==> src/rtl/pipeline_ctrl_if.sv <==
// Hazard/stall control bundle between the pipeline datapath (master) and pipeline_ctrl (slave).
// Optional perf counter signals are present only when PIPELINE_CTRL_PERF_EN is defined.
interface pipeline_ctrl_if;
  logic [4:0]  ID_rs_i;
  logic [4:0]  ID_rt_i;
  logic        EX_MemRead_i;
  logic [4:0]  EX_rt_i;
  logic        branch_taken_i;
  logic        mem_req_i;
  logic        mem_ack_i;

  logic        PC_write_o;
  logic        IFID_write_o;
  logic        IFID_flush_o;
  logic        IDEX_bubble_o;
  logic        EXMEM_write_o;
  logic        MEMWB_bubble_o;
  logic        mem_err_o;
  logic [1:0]  state_o;
`ifdef PIPELINE_CTRL_PERF_EN
  logic [15:0] load_stall_cnt_o;
  logic [15:0] mem_stall_cnt_o;
  logic [15:0] flush_cnt_o;
`endif

  modport master (
    output ID_rs_i, ID_rt_i, EX_MemRead_i, EX_rt_i, branch_taken_i, mem_req_i, mem_ack_i,
    input  PC_write_o, IFID_write_o, IFID_flush_o, IDEX_bubble_o, EXMEM_write_o,
           MEMWB_bubble_o, mem_err_o, state_o
`ifdef PIPELINE_CTRL_PERF_EN
    , input load_stall_cnt_o, mem_stall_cnt_o, flush_cnt_o
`endif
  );

  modport slave (
    input  ID_rs_i, ID_rt_i, EX_MemRead_i, EX_rt_i, branch_taken_i, mem_req_i, mem_ack_i,
    output PC_write_o, IFID_write_o, IFID_flush_o, IDEX_bubble_o, EXMEM_write_o,
           MEMWB_bubble_o, mem_err_o, state_o
`ifdef PIPELINE_CTRL_PERF_EN
    , output load_stall_cnt_o, mem_stall_cnt_o, flush_cnt_o
`endif
  );
endinterface

==> src/rtl/pipeline_ctrl.sv <==
// Five-stage pipeline hazard/stall controller: load-use stalls, branch flushes, memory waits.
// Define PIPELINE_CTRL_PERF_EN to add saturating 16-bit performance counters.
module pipeline_ctrl #(
  parameter int unsigned MEM_TIMEOUT = 255
) (
  input  logic            clk_i,
  input  logic            rst_i,
  pipeline_ctrl_if.slave  ctrl
);

  typedef enum logic [1:0] {
    StRun       = 2'd0,
    StMemWait   = 2'd1,
    StResetHold = 2'd2
  } state_e;

  localparam logic [7:0] TimeoutCnt = 8'(MEM_TIMEOUT);

  state_e     state_q, state_d;
  logic [7:0] cnt_q, cnt_d;
  logic       err_q, err_d;

  logic load_use;
  logic timeout;
  logic mode_hold;
  logic mode_freeze;

  logic pc_we, ifid_we, ifid_flush, idex_bubble, exmem_we, memwb_bubble;

  always_comb begin
    load_use = ctrl.EX_MemRead_i && (ctrl.EX_rt_i != 5'd0) &&
               ((ctrl.EX_rt_i == ctrl.ID_rs_i) || (ctrl.EX_rt_i == ctrl.ID_rt_i));
    timeout  = (cnt_q >= TimeoutCnt);
  end

  always_comb begin
    state_d     = state_q;
    cnt_d       = cnt_q;
    err_d       = err_q;
    mode_hold   = 1'b0;
    mode_freeze = 1'b0;
    if (rst_i) begin
      mode_hold = 1'b1;
      state_d   = StResetHold;
      cnt_d     = '0;
      err_d     = 1'b0;
    end else begin
      unique case (state_q)
        StResetHold: begin
          mode_hold = 1'b1;
          state_d   = StRun;
        end
        StRun: begin
          if (ctrl.mem_req_i && !ctrl.mem_ack_i) begin
            mode_freeze = 1'b1;
            state_d     = StMemWait;
            cnt_d       = '0;
          end
        end
        StMemWait: begin
          // Release cycle (ack or timeout) falls through to the normal hazard rules.
          if (ctrl.mem_ack_i || timeout) begin
            state_d = StRun;
            if (!ctrl.mem_ack_i) begin
              err_d = 1'b1;
            end
          end else begin
            mode_freeze = 1'b1;
            cnt_d       = cnt_q + 8'd1;
          end
        end
        default: begin
          mode_hold = 1'b1;
          state_d   = StResetHold;
        end
      endcase
    end
  end

  always_comb begin
    pc_we        = 1'b1;
    ifid_we      = 1'b1;
    ifid_flush   = 1'b0;
    idex_bubble  = 1'b0;
    exmem_we     = 1'b1;
    memwb_bubble = 1'b0;
    if (mode_hold) begin
      pc_we        = 1'b0;
      ifid_we      = 1'b0;
      exmem_we     = 1'b0;
      ifid_flush   = 1'b1;
      idex_bubble  = 1'b1;
      memwb_bubble = 1'b1;
    end else if (mode_freeze) begin
      pc_we        = 1'b0;
      ifid_we      = 1'b0;
      exmem_we     = 1'b0;
      memwb_bubble = 1'b1;
    end else if (load_use) begin
      // Load-use beats a taken branch; ID holds so the branch is seen again next cycle.
      pc_we       = 1'b0;
      ifid_we     = 1'b0;
      idex_bubble = 1'b1;
    end else if (ctrl.branch_taken_i) begin
      ifid_flush = 1'b1;
    end
  end

  always_ff @(posedge clk_i) begin
    if (rst_i) begin
      state_q <= StResetHold;
      cnt_q   <= '0;
      err_q   <= 1'b0;
    end else begin
      state_q <= state_d;
      cnt_q   <= cnt_d;
      err_q   <= err_d;
    end
  end

  assign ctrl.PC_write_o     = pc_we;
  assign ctrl.IFID_write_o   = ifid_we;
  assign ctrl.IFID_flush_o   = ifid_flush;
  assign ctrl.IDEX_bubble_o  = idex_bubble;
  assign ctrl.EXMEM_write_o  = exmem_we;
  assign ctrl.MEMWB_bubble_o = memwb_bubble;
  assign ctrl.mem_err_o      = err_q && !rst_i;
  assign ctrl.state_o        = rst_i ? StResetHold : state_q;

`ifdef PIPELINE_CTRL_PERF_EN
  logic [15:0] load_cnt_q, mem_cnt_q, flush_cnt_q;
  logic        load_evt, mem_evt, flush_evt;

  assign load_evt  = !mode_hold && !mode_freeze && load_use;
  assign mem_evt   = mode_freeze;
  assign flush_evt = ifid_flush && !rst_i;

  always_ff @(posedge clk_i) begin
    if (rst_i) begin
      load_cnt_q  <= '0;
      mem_cnt_q   <= '0;
      flush_cnt_q <= '0;
    end else begin
      if (load_evt && (load_cnt_q != 16'hFFFF)) begin
        load_cnt_q <= load_cnt_q + 16'd1;
      end
      if (mem_evt && (mem_cnt_q != 16'hFFFF)) begin
        mem_cnt_q <= mem_cnt_q + 16'd1;
      end
      if (flush_evt && (flush_cnt_q != 16'hFFFF)) begin
        flush_cnt_q <= flush_cnt_q + 16'd1;
      end
    end
  end

  assign ctrl.load_stall_cnt_o = load_cnt_q;
  assign ctrl.mem_stall_cnt_o  = mem_cnt_q;
  assign ctrl.flush_cnt_o      = flush_cnt_q;
`endif

endmodule

==> src/flat_wrapper.sv <==
// flat-port wrapper written by rule: the top's interface ports become plain ports
module pipeline_ctrl_flat 
#(
  parameter int unsigned MEM_TIMEOUT = 255
)
  (clk_i, rst_i, ctrl_ID_rs_i, ctrl_ID_rt_i, ctrl_EX_MemRead_i, ctrl_EX_rt_i, ctrl_branch_taken_i, ctrl_mem_req_i, ctrl_mem_ack_i, ctrl_PC_write_o, ctrl_IFID_write_o, ctrl_IFID_flush_o, ctrl_IDEX_bubble_o, ctrl_EXMEM_write_o, ctrl_MEMWB_bubble_o, ctrl_mem_err_o, ctrl_state_o);
  pipeline_ctrl_if ctrl_i ();
  input  logic clk_i;
  input  logic rst_i;
  input wire logic [$bits(ctrl_i.ID_rs_i)-1:0] ctrl_ID_rs_i;
  input wire logic [$bits(ctrl_i.ID_rt_i)-1:0] ctrl_ID_rt_i;
  input wire logic [$bits(ctrl_i.EX_MemRead_i)-1:0] ctrl_EX_MemRead_i;
  input wire logic [$bits(ctrl_i.EX_rt_i)-1:0] ctrl_EX_rt_i;
  input wire logic [$bits(ctrl_i.branch_taken_i)-1:0] ctrl_branch_taken_i;
  input wire logic [$bits(ctrl_i.mem_req_i)-1:0] ctrl_mem_req_i;
  input wire logic [$bits(ctrl_i.mem_ack_i)-1:0] ctrl_mem_ack_i;
  output wire logic [$bits(ctrl_i.PC_write_o)-1:0] ctrl_PC_write_o;
  output wire logic [$bits(ctrl_i.IFID_write_o)-1:0] ctrl_IFID_write_o;
  output wire logic [$bits(ctrl_i.IFID_flush_o)-1:0] ctrl_IFID_flush_o;
  output wire logic [$bits(ctrl_i.IDEX_bubble_o)-1:0] ctrl_IDEX_bubble_o;
  output wire logic [$bits(ctrl_i.EXMEM_write_o)-1:0] ctrl_EXMEM_write_o;
  output wire logic [$bits(ctrl_i.MEMWB_bubble_o)-1:0] ctrl_MEMWB_bubble_o;
  output wire logic [$bits(ctrl_i.mem_err_o)-1:0] ctrl_mem_err_o;
  output wire logic [$bits(ctrl_i.state_o)-1:0] ctrl_state_o;
  assign ctrl_i.ID_rs_i = ctrl_ID_rs_i;
  assign ctrl_i.ID_rt_i = ctrl_ID_rt_i;
  assign ctrl_i.EX_MemRead_i = ctrl_EX_MemRead_i;
  assign ctrl_i.EX_rt_i = ctrl_EX_rt_i;
  assign ctrl_i.branch_taken_i = ctrl_branch_taken_i;
  assign ctrl_i.mem_req_i = ctrl_mem_req_i;
  assign ctrl_i.mem_ack_i = ctrl_mem_ack_i;
  assign ctrl_PC_write_o = ctrl_i.PC_write_o;
  assign ctrl_IFID_write_o = ctrl_i.IFID_write_o;
  assign ctrl_IFID_flush_o = ctrl_i.IFID_flush_o;
  assign ctrl_IDEX_bubble_o = ctrl_i.IDEX_bubble_o;
  assign ctrl_EXMEM_write_o = ctrl_i.EXMEM_write_o;
  assign ctrl_MEMWB_bubble_o = ctrl_i.MEMWB_bubble_o;
  assign ctrl_mem_err_o = ctrl_i.mem_err_o;
  assign ctrl_state_o = ctrl_i.state_o;
  pipeline_ctrl #(.MEM_TIMEOUT(MEM_TIMEOUT)) u_core (.clk_i(clk_i), .rst_i(rst_i), .ctrl(ctrl_i));
endmodule
==> config.mk <==
export PLATFORM = asap7
export DESIGN_NAME = pipeline_ctrl_flat
export DESIGN_NICKNAME = d
export VERILOG_FILES = /design/src/rtl/pipeline_ctrl_if.sv /design/src/rtl/pipeline_ctrl.sv /design/src/flat_wrapper.sv
export SDC_FILE = /design/constraint.sdc
export NUM_CORES = 1
export LEC_CHECK = 0
export BUFFER_PORTS_ARGS = -buffer_cell BUFx2_ASAP7_75t_R
export CORE_UTILIZATION = 38
export CORNER = WC
export CTS_CLUSTER_SIZE = 25
export DETAILED_ROUTE_END_ITERATION = 12
export PLACE_DENSITY = 0.7
export RECOVER_POWER = 100
export SLEW_MARGIN = 30
export SYNTH_ARGS = -nofsm -noshare
export SYNTH_HDL_FRONTEND = slang
export SYNTH_SLANG_ARGS = --single-unit
==> constraint.sdc <==
# times in ps, capacitances in fF
create_clock -name clk_i -period 495 [get_ports clk_i]
set_clock_uncertainty 15 [all_clocks]
set_input_delay 0 -clock clk_i [delete_from_list [all_inputs] [get_ports clk_i]]
set_output_delay 0 -clock clk_i [all_outputs]
set_load 10 [all_outputs]
==> asap7_excerpts/config.mk <==
# Excerpt of asap7/config.mk
# A value set with ?= is a default, which the design's own settings replace.
export DONT_USE_CELLS          = *x1p*_ASAP7* *xp*_ASAP7*
export DONT_USE_CELLS          += SDF* ICG*
export PLACE_DENSITY ?= 0.60
export MIN_ROUTING_LAYER       ?= M2
export MIN_CLK_ROUTING_LAYER   ?= M4
export MAX_ROUTING_LAYER       ?= M7
==> asap7_excerpts/tech.lef <==
# Excerpt of asap7/lef/asap7_tech_1x_201209.lef
LAYER M2
  TYPE ROUTING ;
  DIRECTION HORIZONTAL ;
  WIDTH 0.018 ;
  PITCH 0.045 0.036 ;
END M2
LAYER M3
  TYPE ROUTING ;
  DIRECTION VERTICAL ;
  PITCH 0.036 ;
  WIDTH 0.018 ;
END M3
LAYER M4
  TYPE ROUTING ;
  DIRECTION HORIZONTAL ;
  PITCH 0.048 ;
  WIDTH 0.024 ;
END M4
LAYER M5
  TYPE ROUTING ;
  DIRECTION VERTICAL ;
  PITCH 0.048 ;
  WIDTH 0.024 ;
END M5
LAYER M6
  TYPE ROUTING ;
  DIRECTION HORIZONTAL ;
  PITCH 0.064 ;
  WIDTH 0.032 ;
END M6
LAYER M7
  TYPE ROUTING ;
  DIRECTION VERTICAL ;
  PITCH 0.064 ;
  WIDTH 0.032 ;
  TYPE ROUTING ;
  DIRECTION VERTICAL ;
END M7
# Excerpt of asap7/lef/asap7sc7p5t_28_R_1x_220121a.lef
SITE asap7sc7p5t
  CLASS CORE ;
  SIZE 0.054 BY 0.270 ;
END asap7sc7p5t
==> asap7_excerpts/setRC.tcl <==
# Excerpt of asap7/setRC.tcl
# Resistance in kohm and capacitance in fF, per um of wire. Final timing uses extracted values instead.
set_layer_rc -layer M2 -resistance 4.62311E-02 -capacitance 1.84542E-01
set_layer_rc -layer M3 -resistance 3.63251E-02 -capacitance 1.53955E-01
set_layer_rc -layer M4 -resistance 2.03083E-02 -capacitance 1.89434E-01
set_layer_rc -layer M5 -resistance 1.93005E-02 -capacitance 1.71593E-01
set_layer_rc -layer M6 -resistance 1.18619E-02 -capacitance 1.76146E-01
set_layer_rc -layer M7 -resistance 1.25311E-02 -capacitance 1.47030E-01
set_wire_rc -signal -resistance 3.23151E-02 -capacitance 1.73323E-01
set_wire_rc -clock -resistance 5.13971E-02 -capacitance 1.44549E-01
==> asap7_excerpts/cells.lib <==
/* An excerpt, not the whole library; the values are those that the flow read. It holds, for a
   selection of cell families, the type with the most total area after synthesis. Some cells of the
   worst setup path after synthesis are included. Some of that path's arcs have their delay table,
   in full. Further tables are examples, with their first few index points only. Units and nominal
   conditions, the same in each file, are given once. Other cells, attributes and tables are
   omitted. */
/* asap7/lib/NLDM/asap7sc7p5t_INVBUF_RVT_SS_nldm_220122.lib.gz */
library (asap7sc7p5t_INVBUF_RVT_SS_nldm_211120) {
  delay_model : table_lookup;
  capacitive_load_unit (1,ff);
  leakage_power_unit : "1pW";
  time_unit : "1ps";
  voltage_unit : "1V";
  nom_temperature : 100;
  nom_voltage : 0.63;
  operating_conditions (PVT_0P63V_100C) {
    process : 1;
    temperature : 100;
    voltage : 0.63;
  }
  lu_table_template (delay_template_7x7_x1) {
    variable_1 : input_net_transition;
    variable_2 : total_output_net_capacitance;
  }
  cell (INVx8_ASAP7_75t_R) {
    area : 0.1458;
    pin (Y) {
      direction : output;
      function : "!A";
      max_capacitance : 368.64;
      timing () {
        related_pin : "A";
        timing_sense : negative_unate;
        timing_type : combinational;
        cell_rise (delay_template_7x7_x1) {
          index_1 ("5, 10, 20, 40, 80, 160, 320");
          index_2 ("5.76, 11.52, 23.04, 46.08, 92.16, 184.32, 368.64");
          values ( \
            "9.52293, 14.3018, 23.706, 42.4572, 79.8826, 154.721, 304.386", \
            "11.2553, 16.0894, 25.5261, 44.2552, 81.6296, 156.46, 306.132", \
            "14.7545, 19.7592, 29.1738, 47.8758, 85.283, 160.142, 309.633", \
            "19.4436, 26.3341, 36.6759, 55.4837, 92.8029, 167.905, 317.213", \
            "25.5832, 35.2043, 49.5075, 70.6011, 107.781, 182.394, 331.601", \
            "33.3801, 46.459, 66.4407, 95.9573, 138.404, 212.901, 361.836", \
            "43.1023, 61.1706, 88.7555, 129.175, 188.115, 273.699, 423.239" \
          );
        }
      }
    }
    pin (A) {
      direction : input;
      capacitance : 4.27389;
    }
  }
}
/* asap7/lib/NLDM/asap7sc7p5t_SEQ_RVT_SS_nldm_220123.lib */
library (asap7sc7p5t_SEQ_RVT_SS_nldm_220123) {
  lu_table_template (delay_template_7x7) {
    variable_1 : input_net_transition;
    variable_2 : total_output_net_capacitance;
  }
  power_lut_template (passive_power_template_7x1) {
    variable_1 : input_transition_time;
  }
  cell (DFFHQNx1_ASAP7_75t_R) {
    area : 0.2916;
    leakage_power () {
      value : 3148.24;
    }
    pin (QN) {
      direction : output;
      function : "IQN";
      max_capacitance : 46.08;
      timing () {
        related_pin : "CLK";
        timing_sense : non_unate;
        timing_type : rising_edge;
        cell_fall (delay_template_7x7) {
          index_1 ("5, 10, 20, 40, 80, 160, 320");
          index_2 ("0.72, 1.44, 2.88, 5.76, 11.52, 23.04, 46.08");
          values ( \
            "68.9433, 77.2515, 90.3294, 109.369, 140.568, 197.644, 309.42", \
            "70.7562, 79.0601, 92.1511, 111.196, 142.39, 199.458, 311.233", \
            "74.375, 82.6789, 95.7604, 114.813, 145.952, 203.077, 314.854", \
            "81.2066, 89.5065, 102.591, 121.647, 152.842, 209.916, 321.694", \
            "91.8459, 100.137, 113.216, 132.27, 163.476, 220.554, 332.333", \
            "106.723, 115.02, 128.135, 147.19, 178.431, 235.508, 347.295", \
            "127.73, 135.986, 149.019, 168.13, 199.333, 256.593, 368.331" \
          );
        }
      }
    }
    pin (CLK) {
      direction : input;
      capacitance : 0.446638;
      internal_power () {
        when : "(!D * !QN)";
        fall_power (passive_power_template_7x1) {
          index_1 ("5, 10, 20");
          values ( \
            "0.451302, 0.449199, 0.445102" \
          );
        }
      }
    }
    pin (D) {
      direction : input;
      capacitance : 0.524726;
    }
    ff (IQN,IQNN) {
      clocked_on : "CLK";
      next_state : "!D";
    }
  }
}
/* asap7/lib/NLDM/asap7sc7p5t_SIMPLE_RVT_SS_nldm_211120.lib.gz */
library (asap7sc7p5t_SIMPLE_RVT_SS_nldm_211120) {
  cell (NOR2x1_ASAP7_75t_R) {
    area : 0.08748;
    leakage_power () {
      value : 1352.53;
    }
    pin (Y) {
      direction : output;
      function : "(!A * !B)";
      max_capacitance : 46.08;
    }
    pin (A) {
      direction : input;
      capacitance : 0.940205;
    }
    pin (B) {
      direction : input;
      capacitance : 0.955654;
    }
  }
  cell (XOR2x2_ASAP7_75t_R) {
    area : 0.16038;
    leakage_power () {
      value : 3291.53;
    }
    pin (Y) {
      direction : output;
      function : "(A * !B) + (!A * B)";
      max_capacitance : 92.16;
    }
    pin (A) {
      direction : input;
      capacitance : 0.847255;
    }
    pin (B) {
      direction : input;
      capacitance : 0.901156;
    }
  }
}
-- Word level (Yosys, flattened, before mapping)
Index checks and enable logic that the tools add are counted.
- $lt $le $gt $ge: 1
- add/subtract/negate cells: 1
- multiplexer cells: 27
- eq/ne operators: 7
- bitwise logic cells: 1
- reductions and logical operators: 15
- operators with widths (kind ; count):
    $mux 1 ; 19
    $mux 8 ; 2
    $pmux 8 s2 ; 1
    $eq 5x5->1 ; 2
    $add 8x1->8 const B ; 1
    $ge 8x8->1 const B ; 1
    $mux 2 ; 3
    $pmux 2 s3 ; 1
    $reduce_and 3->1 ; 2
    $reduce_bool 5->1 ; 1
    $logic_and 1x1->1 ; 4
    $ne 2x1->1 const B ; 2
    $eq 2x1->1 const B ; 1
    $eq 2x2->1 const B ; 1
    $logic_not 1->1 ; 2
    $logic_not 2->1 ; 1
    $logic_or 1x1->1 ; 2
    $ne 2x2->1 const B ; 1
    $pmux 1 s2 ; 1
    $reduce_and 2->1 ; 1
    $reduce_bool 2->1 ; 1
    $reduce_or 2->1 ; 1
    $not 1->1 ; 1
- output and inout port bits: 9
- bits of input ports: 21
- word-level logic and storage cells: 55
- bits in registers: 11

-- Longest topological paths before layout
- depth in word-level cells: 7
- mapped depth: 8
- gate-level depth less buffers: 6

-- Worst setup path after synthesis
OpenSTA, ideal clock, no wires.
- path type: reg2out
- from: register u_core.cnt_q[0]
- to: output port ctrl_PC_write_o
- data required time: 480.0 ps
- stages on the path, launching flop included: 9
- arrival time: 488.6 ps
- setup slack: -8.6 ps
- buffers on the path: 2
- path through: DFFHQNx1 -> OR3x2 -> OR3x1 -> AO21x2 -> OR2x2 -> BUFx12f -> INVx8 -> AND2x4 -> BUFx2
- word-level cells in the longest chain between the ends: 7
- RTL lines (item ; line ; source):
    from (decl) ; pipeline_ctrl.sv:20 ; logic [7:0] cnt_q, cnt_d;
    from (signal assigned) ; pipeline_ctrl.sv:116 ; cnt_q <= cnt_d;
    $ge 8x8->1 ; pipeline_ctrl.sv:33 ; timeout = (cnt_q >= TimeoutCnt);
    $logic_or 1x1->1 ; pipeline_ctrl.sv:62 ; if (ctrl.mem_ack_i || timeout) begin
    $mux 1 ; pipeline_ctrl.sv:62 ;
    $pmux 1 s2 ; pipeline_ctrl.sv:48 ; unique case (state_q)
    $mux 1 ; pipeline_ctrl.sv:42 ; if (rst_i) begin
    $mux 1 (2 in series) ; n/a ;
    to (decl) ; flat_wrapper.sv:17 ; output wire logic [$bits(ctrl_i.PC_write_o)-1:0] ctrl_PC_write_o;
No other way between the ends.

-- Worst setup path in the final report
- from: register u_core.cnt_q[4]
- to: output port ctrl_IFID_write_o
- word-level cells in the longest chain between the ends: 7
- RTL lines (item ; line ; source):
    $ge 8x8->1 ; pipeline_ctrl.sv:33 ;
    $logic_or 1x1->1 ; pipeline_ctrl.sv:62 ;
    $mux 1 ; pipeline_ctrl.sv:62 ;
    $pmux 1 s2 ; pipeline_ctrl.sv:48 ;
    $mux 1 ; pipeline_ctrl.sv:42 ;
    $mux 1 ; pipeline_ctrl.sv:94 ; end else if (mode_freeze) begin
    $mux 1 ; pipeline_ctrl.sv:87 ; if (mode_hold) begin
    to (decl) ; flat_wrapper.sv:18 ; output wire logic [$bits(ctrl_i.IFID_write_o)-1:0] ctrl_IFID_write_o;
No other way between the ends.

-- The excerpt's cells in the synthesized netlist
- cells by type (cell ; count ; area of all instances (um^2)):
    DFFHQNx1 ; 11 ; 3.208
    XOR2x2 ; 10 ; 1.604
    NOR2x1 ; 9 ; 0.787
    INVx8 ; 1 ; 0.146
    types not in the excerpt (25) ; 61 ; 5.934
    all cells ; 92 ; 11.679

-- Slew, load and delay along the worst setup path after synthesis
OpenSTA, ideal clock, no wires.
- path type: reg2out
- launch clock arrival: 0.0 ps
- arc by arc (cell ; arc ; edges ; slew at the input (ps) ; fanout ; load (fF) ; cell delay (ps)):
    DFFHQNx1 ; CLK->QN ; rise->fall ; 0.0 ; 5 ; 3.48 ; 92.4
    OR3x2 ; A->Y ; fall->fall ; 60.5 ; 7 ; 4.48 ; 77.1
    OR3x1 ; C->Y ; fall->fall ; 39.2 ; 3 ; 1.92 ; 58.4
    AO21x2 ; A2->Y ; fall->fall ; 30.9 ; 6 ; 3.21 ; 49.5
    OR2x2 ; B->Y ; fall->fall ; 26.6 ; 1 ; 2.17 ; 43.5
    BUFx12f ; A->Y ; fall->fall ; 24.2 ; 2 ; 14.27 ; 35.4
    INVx8 ; A->Y ; fall->rise ; 20.5 ; 2 ; 10.95 ; 19.4
    AND2x4 ; A->Y ; rise->rise ; 25.0 ; 2 ; 10.51 ; 46.4
    BUFx2 ; A->Y ; rise->rise ; 44.5 ; 1 ; 10.00 ; 66.6
- arrival time: 488.6 ps
- data required time: 480.0 ps
- setup slack: -8.6 ps

==> out/metrics.yaml <==
critical_path:
  crit_buf_inv: 2
  crit_required_ps: 480
  crit_arrival_ps: 473
  start_kind: "flop"
  crit_type: "reg2out"
  crit_path_max_fanout: 6
  crit_slowest_cell: "DFFHQNx1"
  regToRegStartpoint: "u_core.cnt_q[4]"
  r2r_slack_ps: 80
  rr_endpoint: "u_core.cnt_q[5]"
  cp_top_family: "simple AND/OR/NAND/NOR gates"
  max_stage_delay_ps: 92
  endpoint_kind: "output port"
  cp_cell_sequence: "OR4x1 -> OR3x1 -> AO21x2 -> OR2x2 -> INVx8 -> AND2x4 -> BUFx3"
  r2r_cells: 6
routing:
  dr.max_layer_used: "M5"
  firstDrtPassIters: 4
  wire_per_inst_um: 1.331
  dr_total_vias: 933
  first_iter_violations: 31
  viasPerCell: 5.521
  wl_m2_um: 83
  wl_m4_um: 15
  m3_length_um: 107
  drc: 0
  drt_wl_total_um: 225
  antenna_left: 0
finish:
  multi_input_area_sq_um: 7.028
  ff_latch_area_sq_um: 3.208
  area.growth.synth_to_final_pct: 30.33
  layout_common_cells: "42 x BUFx2, 11 x DFFHQNx1, 10 x XOR2x2, 9 x NOR2x1, 8 x INVx1"
  diodes: 0
  nets: 151
  fin_area_sq_um: 15.22
  drive_above_1_share_pct: 54.26
  layout_commonest_cell: "BUFx2"
  nFillCells: 155
clock_tree:
  cts_tree: "done"
  cts-htree-levels: 1
  cts_buffers: 3
  cts-root-buf: "BUFx2"
  clockBufferDepth: 2
  clkTransAtPathRegs_ps: 32
  clock_latency_ps: 60
  cts_sinks: 11
floorplan:
  core_sq_um: 29.74
  die_area_sq_um: 56.90
  die_y_um: 7.543
  ioPinCount: 30
  start_util_pct: 39.27
  rows: 20
  die_width_um: 7.543
global_route:
  grt_max_degree: 9
  gr-total-overflow: 0
  grt_pass1_wl_um: 356
  grt_usage_pct: 4.796
  grt_pass1_vias: 910
run_status:
  status: "completed"
timing:
  worst_slack_ps: 7.292
  fin_crit_ps: 487.7
  max_slew_margin_pct: 70.43
  fmax_mhz: 2050
  finalHoldViolations: 0
  worst_slew_pin_slew_ps: 94.64
  drv_slew: 0
  post-route-period-util_pct: 98.53
  tns_ps: 0
  setup_violations: 0
  grt_setup_unrepaired: "yes"
synth:
  synth_fp_nets: 113
  synth_cells: 92
  seq_area_frac_synth_pct: 27.47
  synth_fa_ha_area_share_pct: 0
  synthXorXnorAreaFrac_pct: 15.11
  yosys.area.top_type: "DFFHQNx1"
  synth_simple_gate_area_share_pct: 29.46
  yosysUniqueCellTypes: 29
  synth_area_sq_um: 11.68
  synth_seq_cells: 11
  synth_area_per_cell_sq_um: 0.1269
  synth_top_area_share_pct: 27.47
  synth_comb_area_leader: "simple AND/OR/NAND/NOR gates"
  synth_compound_area_share_pct: 15.61
  synth.area.top_cells: "DFFHQNx1 27%, XOR2x2 14%, NOR2x1 6.7%"
  ys_warn_count: 1
job:
  drv_cap: 0
place:
  place_congestion: 0.4678
  port_buffers: 29
  pre_cts_slack_ps: 46.07
  dp_hpwl_um: 174.8
  placed_cell_area_sq_um: 14.30
min_path:
  worstHoldStart: "ctrl_mem_ack_i"
  hold_class: "in2reg"
  whs_path_depth: 5
  worstHoldEndpoint: "u_core.err_q"
power:
  peakVddDrop_mv: 2.314
  power.density_nw_per_um2: 3246
  p_leak_nw: 184.7
==> state kept, by name, summed over array words and instances (netlist names) <==
signal / cells
u_core.cnt_q: 8
u_core.state_q: 2
u_core.err_q: 1
==> tightest hold or removal path: cells and delay by family <==
kind,cells,cell delay [ps]
AO/OA/AOI/OAI,1,12
buffers and inverters,3,69
AND/OR/NAND/NOR,1,23
==> per-layer routing <==
metal	global-route usage, %	vias up
M5	2.937	0
M1	-	385
M4	1.725	28
M7	0	-
M2	8.962	473
M3	9.826	47
M6	0	0
==> how the worst max path moves through the flow <==
stage,from,to,slack (ps),cells past startpoint
global route,u_core.cnt_q[4],ctrl_PC_write_o,-5,7
CTS,u_core.cnt_q[4],ctrl_IFID_write_o,2,7
detailed placement,u_core.cnt_q[1],ctrl_IFID_write_o,46,7
finish,u_core.cnt_q[4],ctrl_IFID_write_o,7,7
global placement,u_core.cnt_q[1],ctrl_IFID_write_o,51,7
floorplan,u_core.cnt_q[0],ctrl_PC_write_o,3,8
==> stage by stage <==
stage | instances | power, mW | util, % | hold slack [ps]
5_1_grt | 169 | 0.05110 | 51.18 | 7.139
6_report | 169 | 0.04941 | 51.18 | 6.777
2_1_floorplan | 92 | 0.03357 | - | 1.852
4_1_cts | 166 | 0.04979 | 50.39 | 5.927
3_5_place_dp | 157 | 0.03659 | 48.09 | 23.08
3_3_place_gp | 157 | 0.03654 | 48.09 | 23.02
==> logic make-up (layout without fill, tap and decap cells) <==
logic type,count (synthesis),count (layout)
compound gates,17,17
xor+xnor,11,11
buf+inv,17,54
flops,11,11
simple gates,36,36
==> power breakdown <==
group	switching, mW	internal, mW	total, mW
Sequential	0.000386	0.0210	0.0214
Clock	0.00674	0.00636	0.0131
Combinational	0.00769	0.00707	0.0149
==> synthesized netlist by cell type <==
cell,count
AND2x2,3
AND2x4,1
AND3x1,5
AND4x2,2
AND5x1,1
AO21x1,6
AO21x2,1
AO221x1,1
AO32x1,1
AOI21x1,3
BUFx12f,1
BUFx2,3
BUFx3,2
BUFx6f,2
DFFHQNx1,11
INVx1,8
INVx8,1
NAND2x1,3
NOR2x1,9
OA211x2,2
OAI21x1,3
OR2x2,2
OR3x1,4
OR3x2,1
OR4x1,1
OR4x2,1
OR5x1,3
XNOR2x2,1
XOR2x2,10
==> what timing repair did <==
item                                    4_1_cts  5_1_grt
resized for setup                             2        1
setup buffers                                 1        3
endpoints found under the hold margin         5        0
endpoints found under the setup margin        3        3
pin swaps                                     0        2
hold buffers                                  4        0
==> layout make-up <==
cell class                      count  share of cell area (%)
Multi-Input combinational cell     64                   46.17
Tap cell                           40                   7.663
Sequential cell                    11                   21.07
Timing Repair Buffer               41                   19.92
Clock buffer                        4                   1.916
Inverter                            9                   3.257
Note: power is estimated with default switching activity, not from simulation.
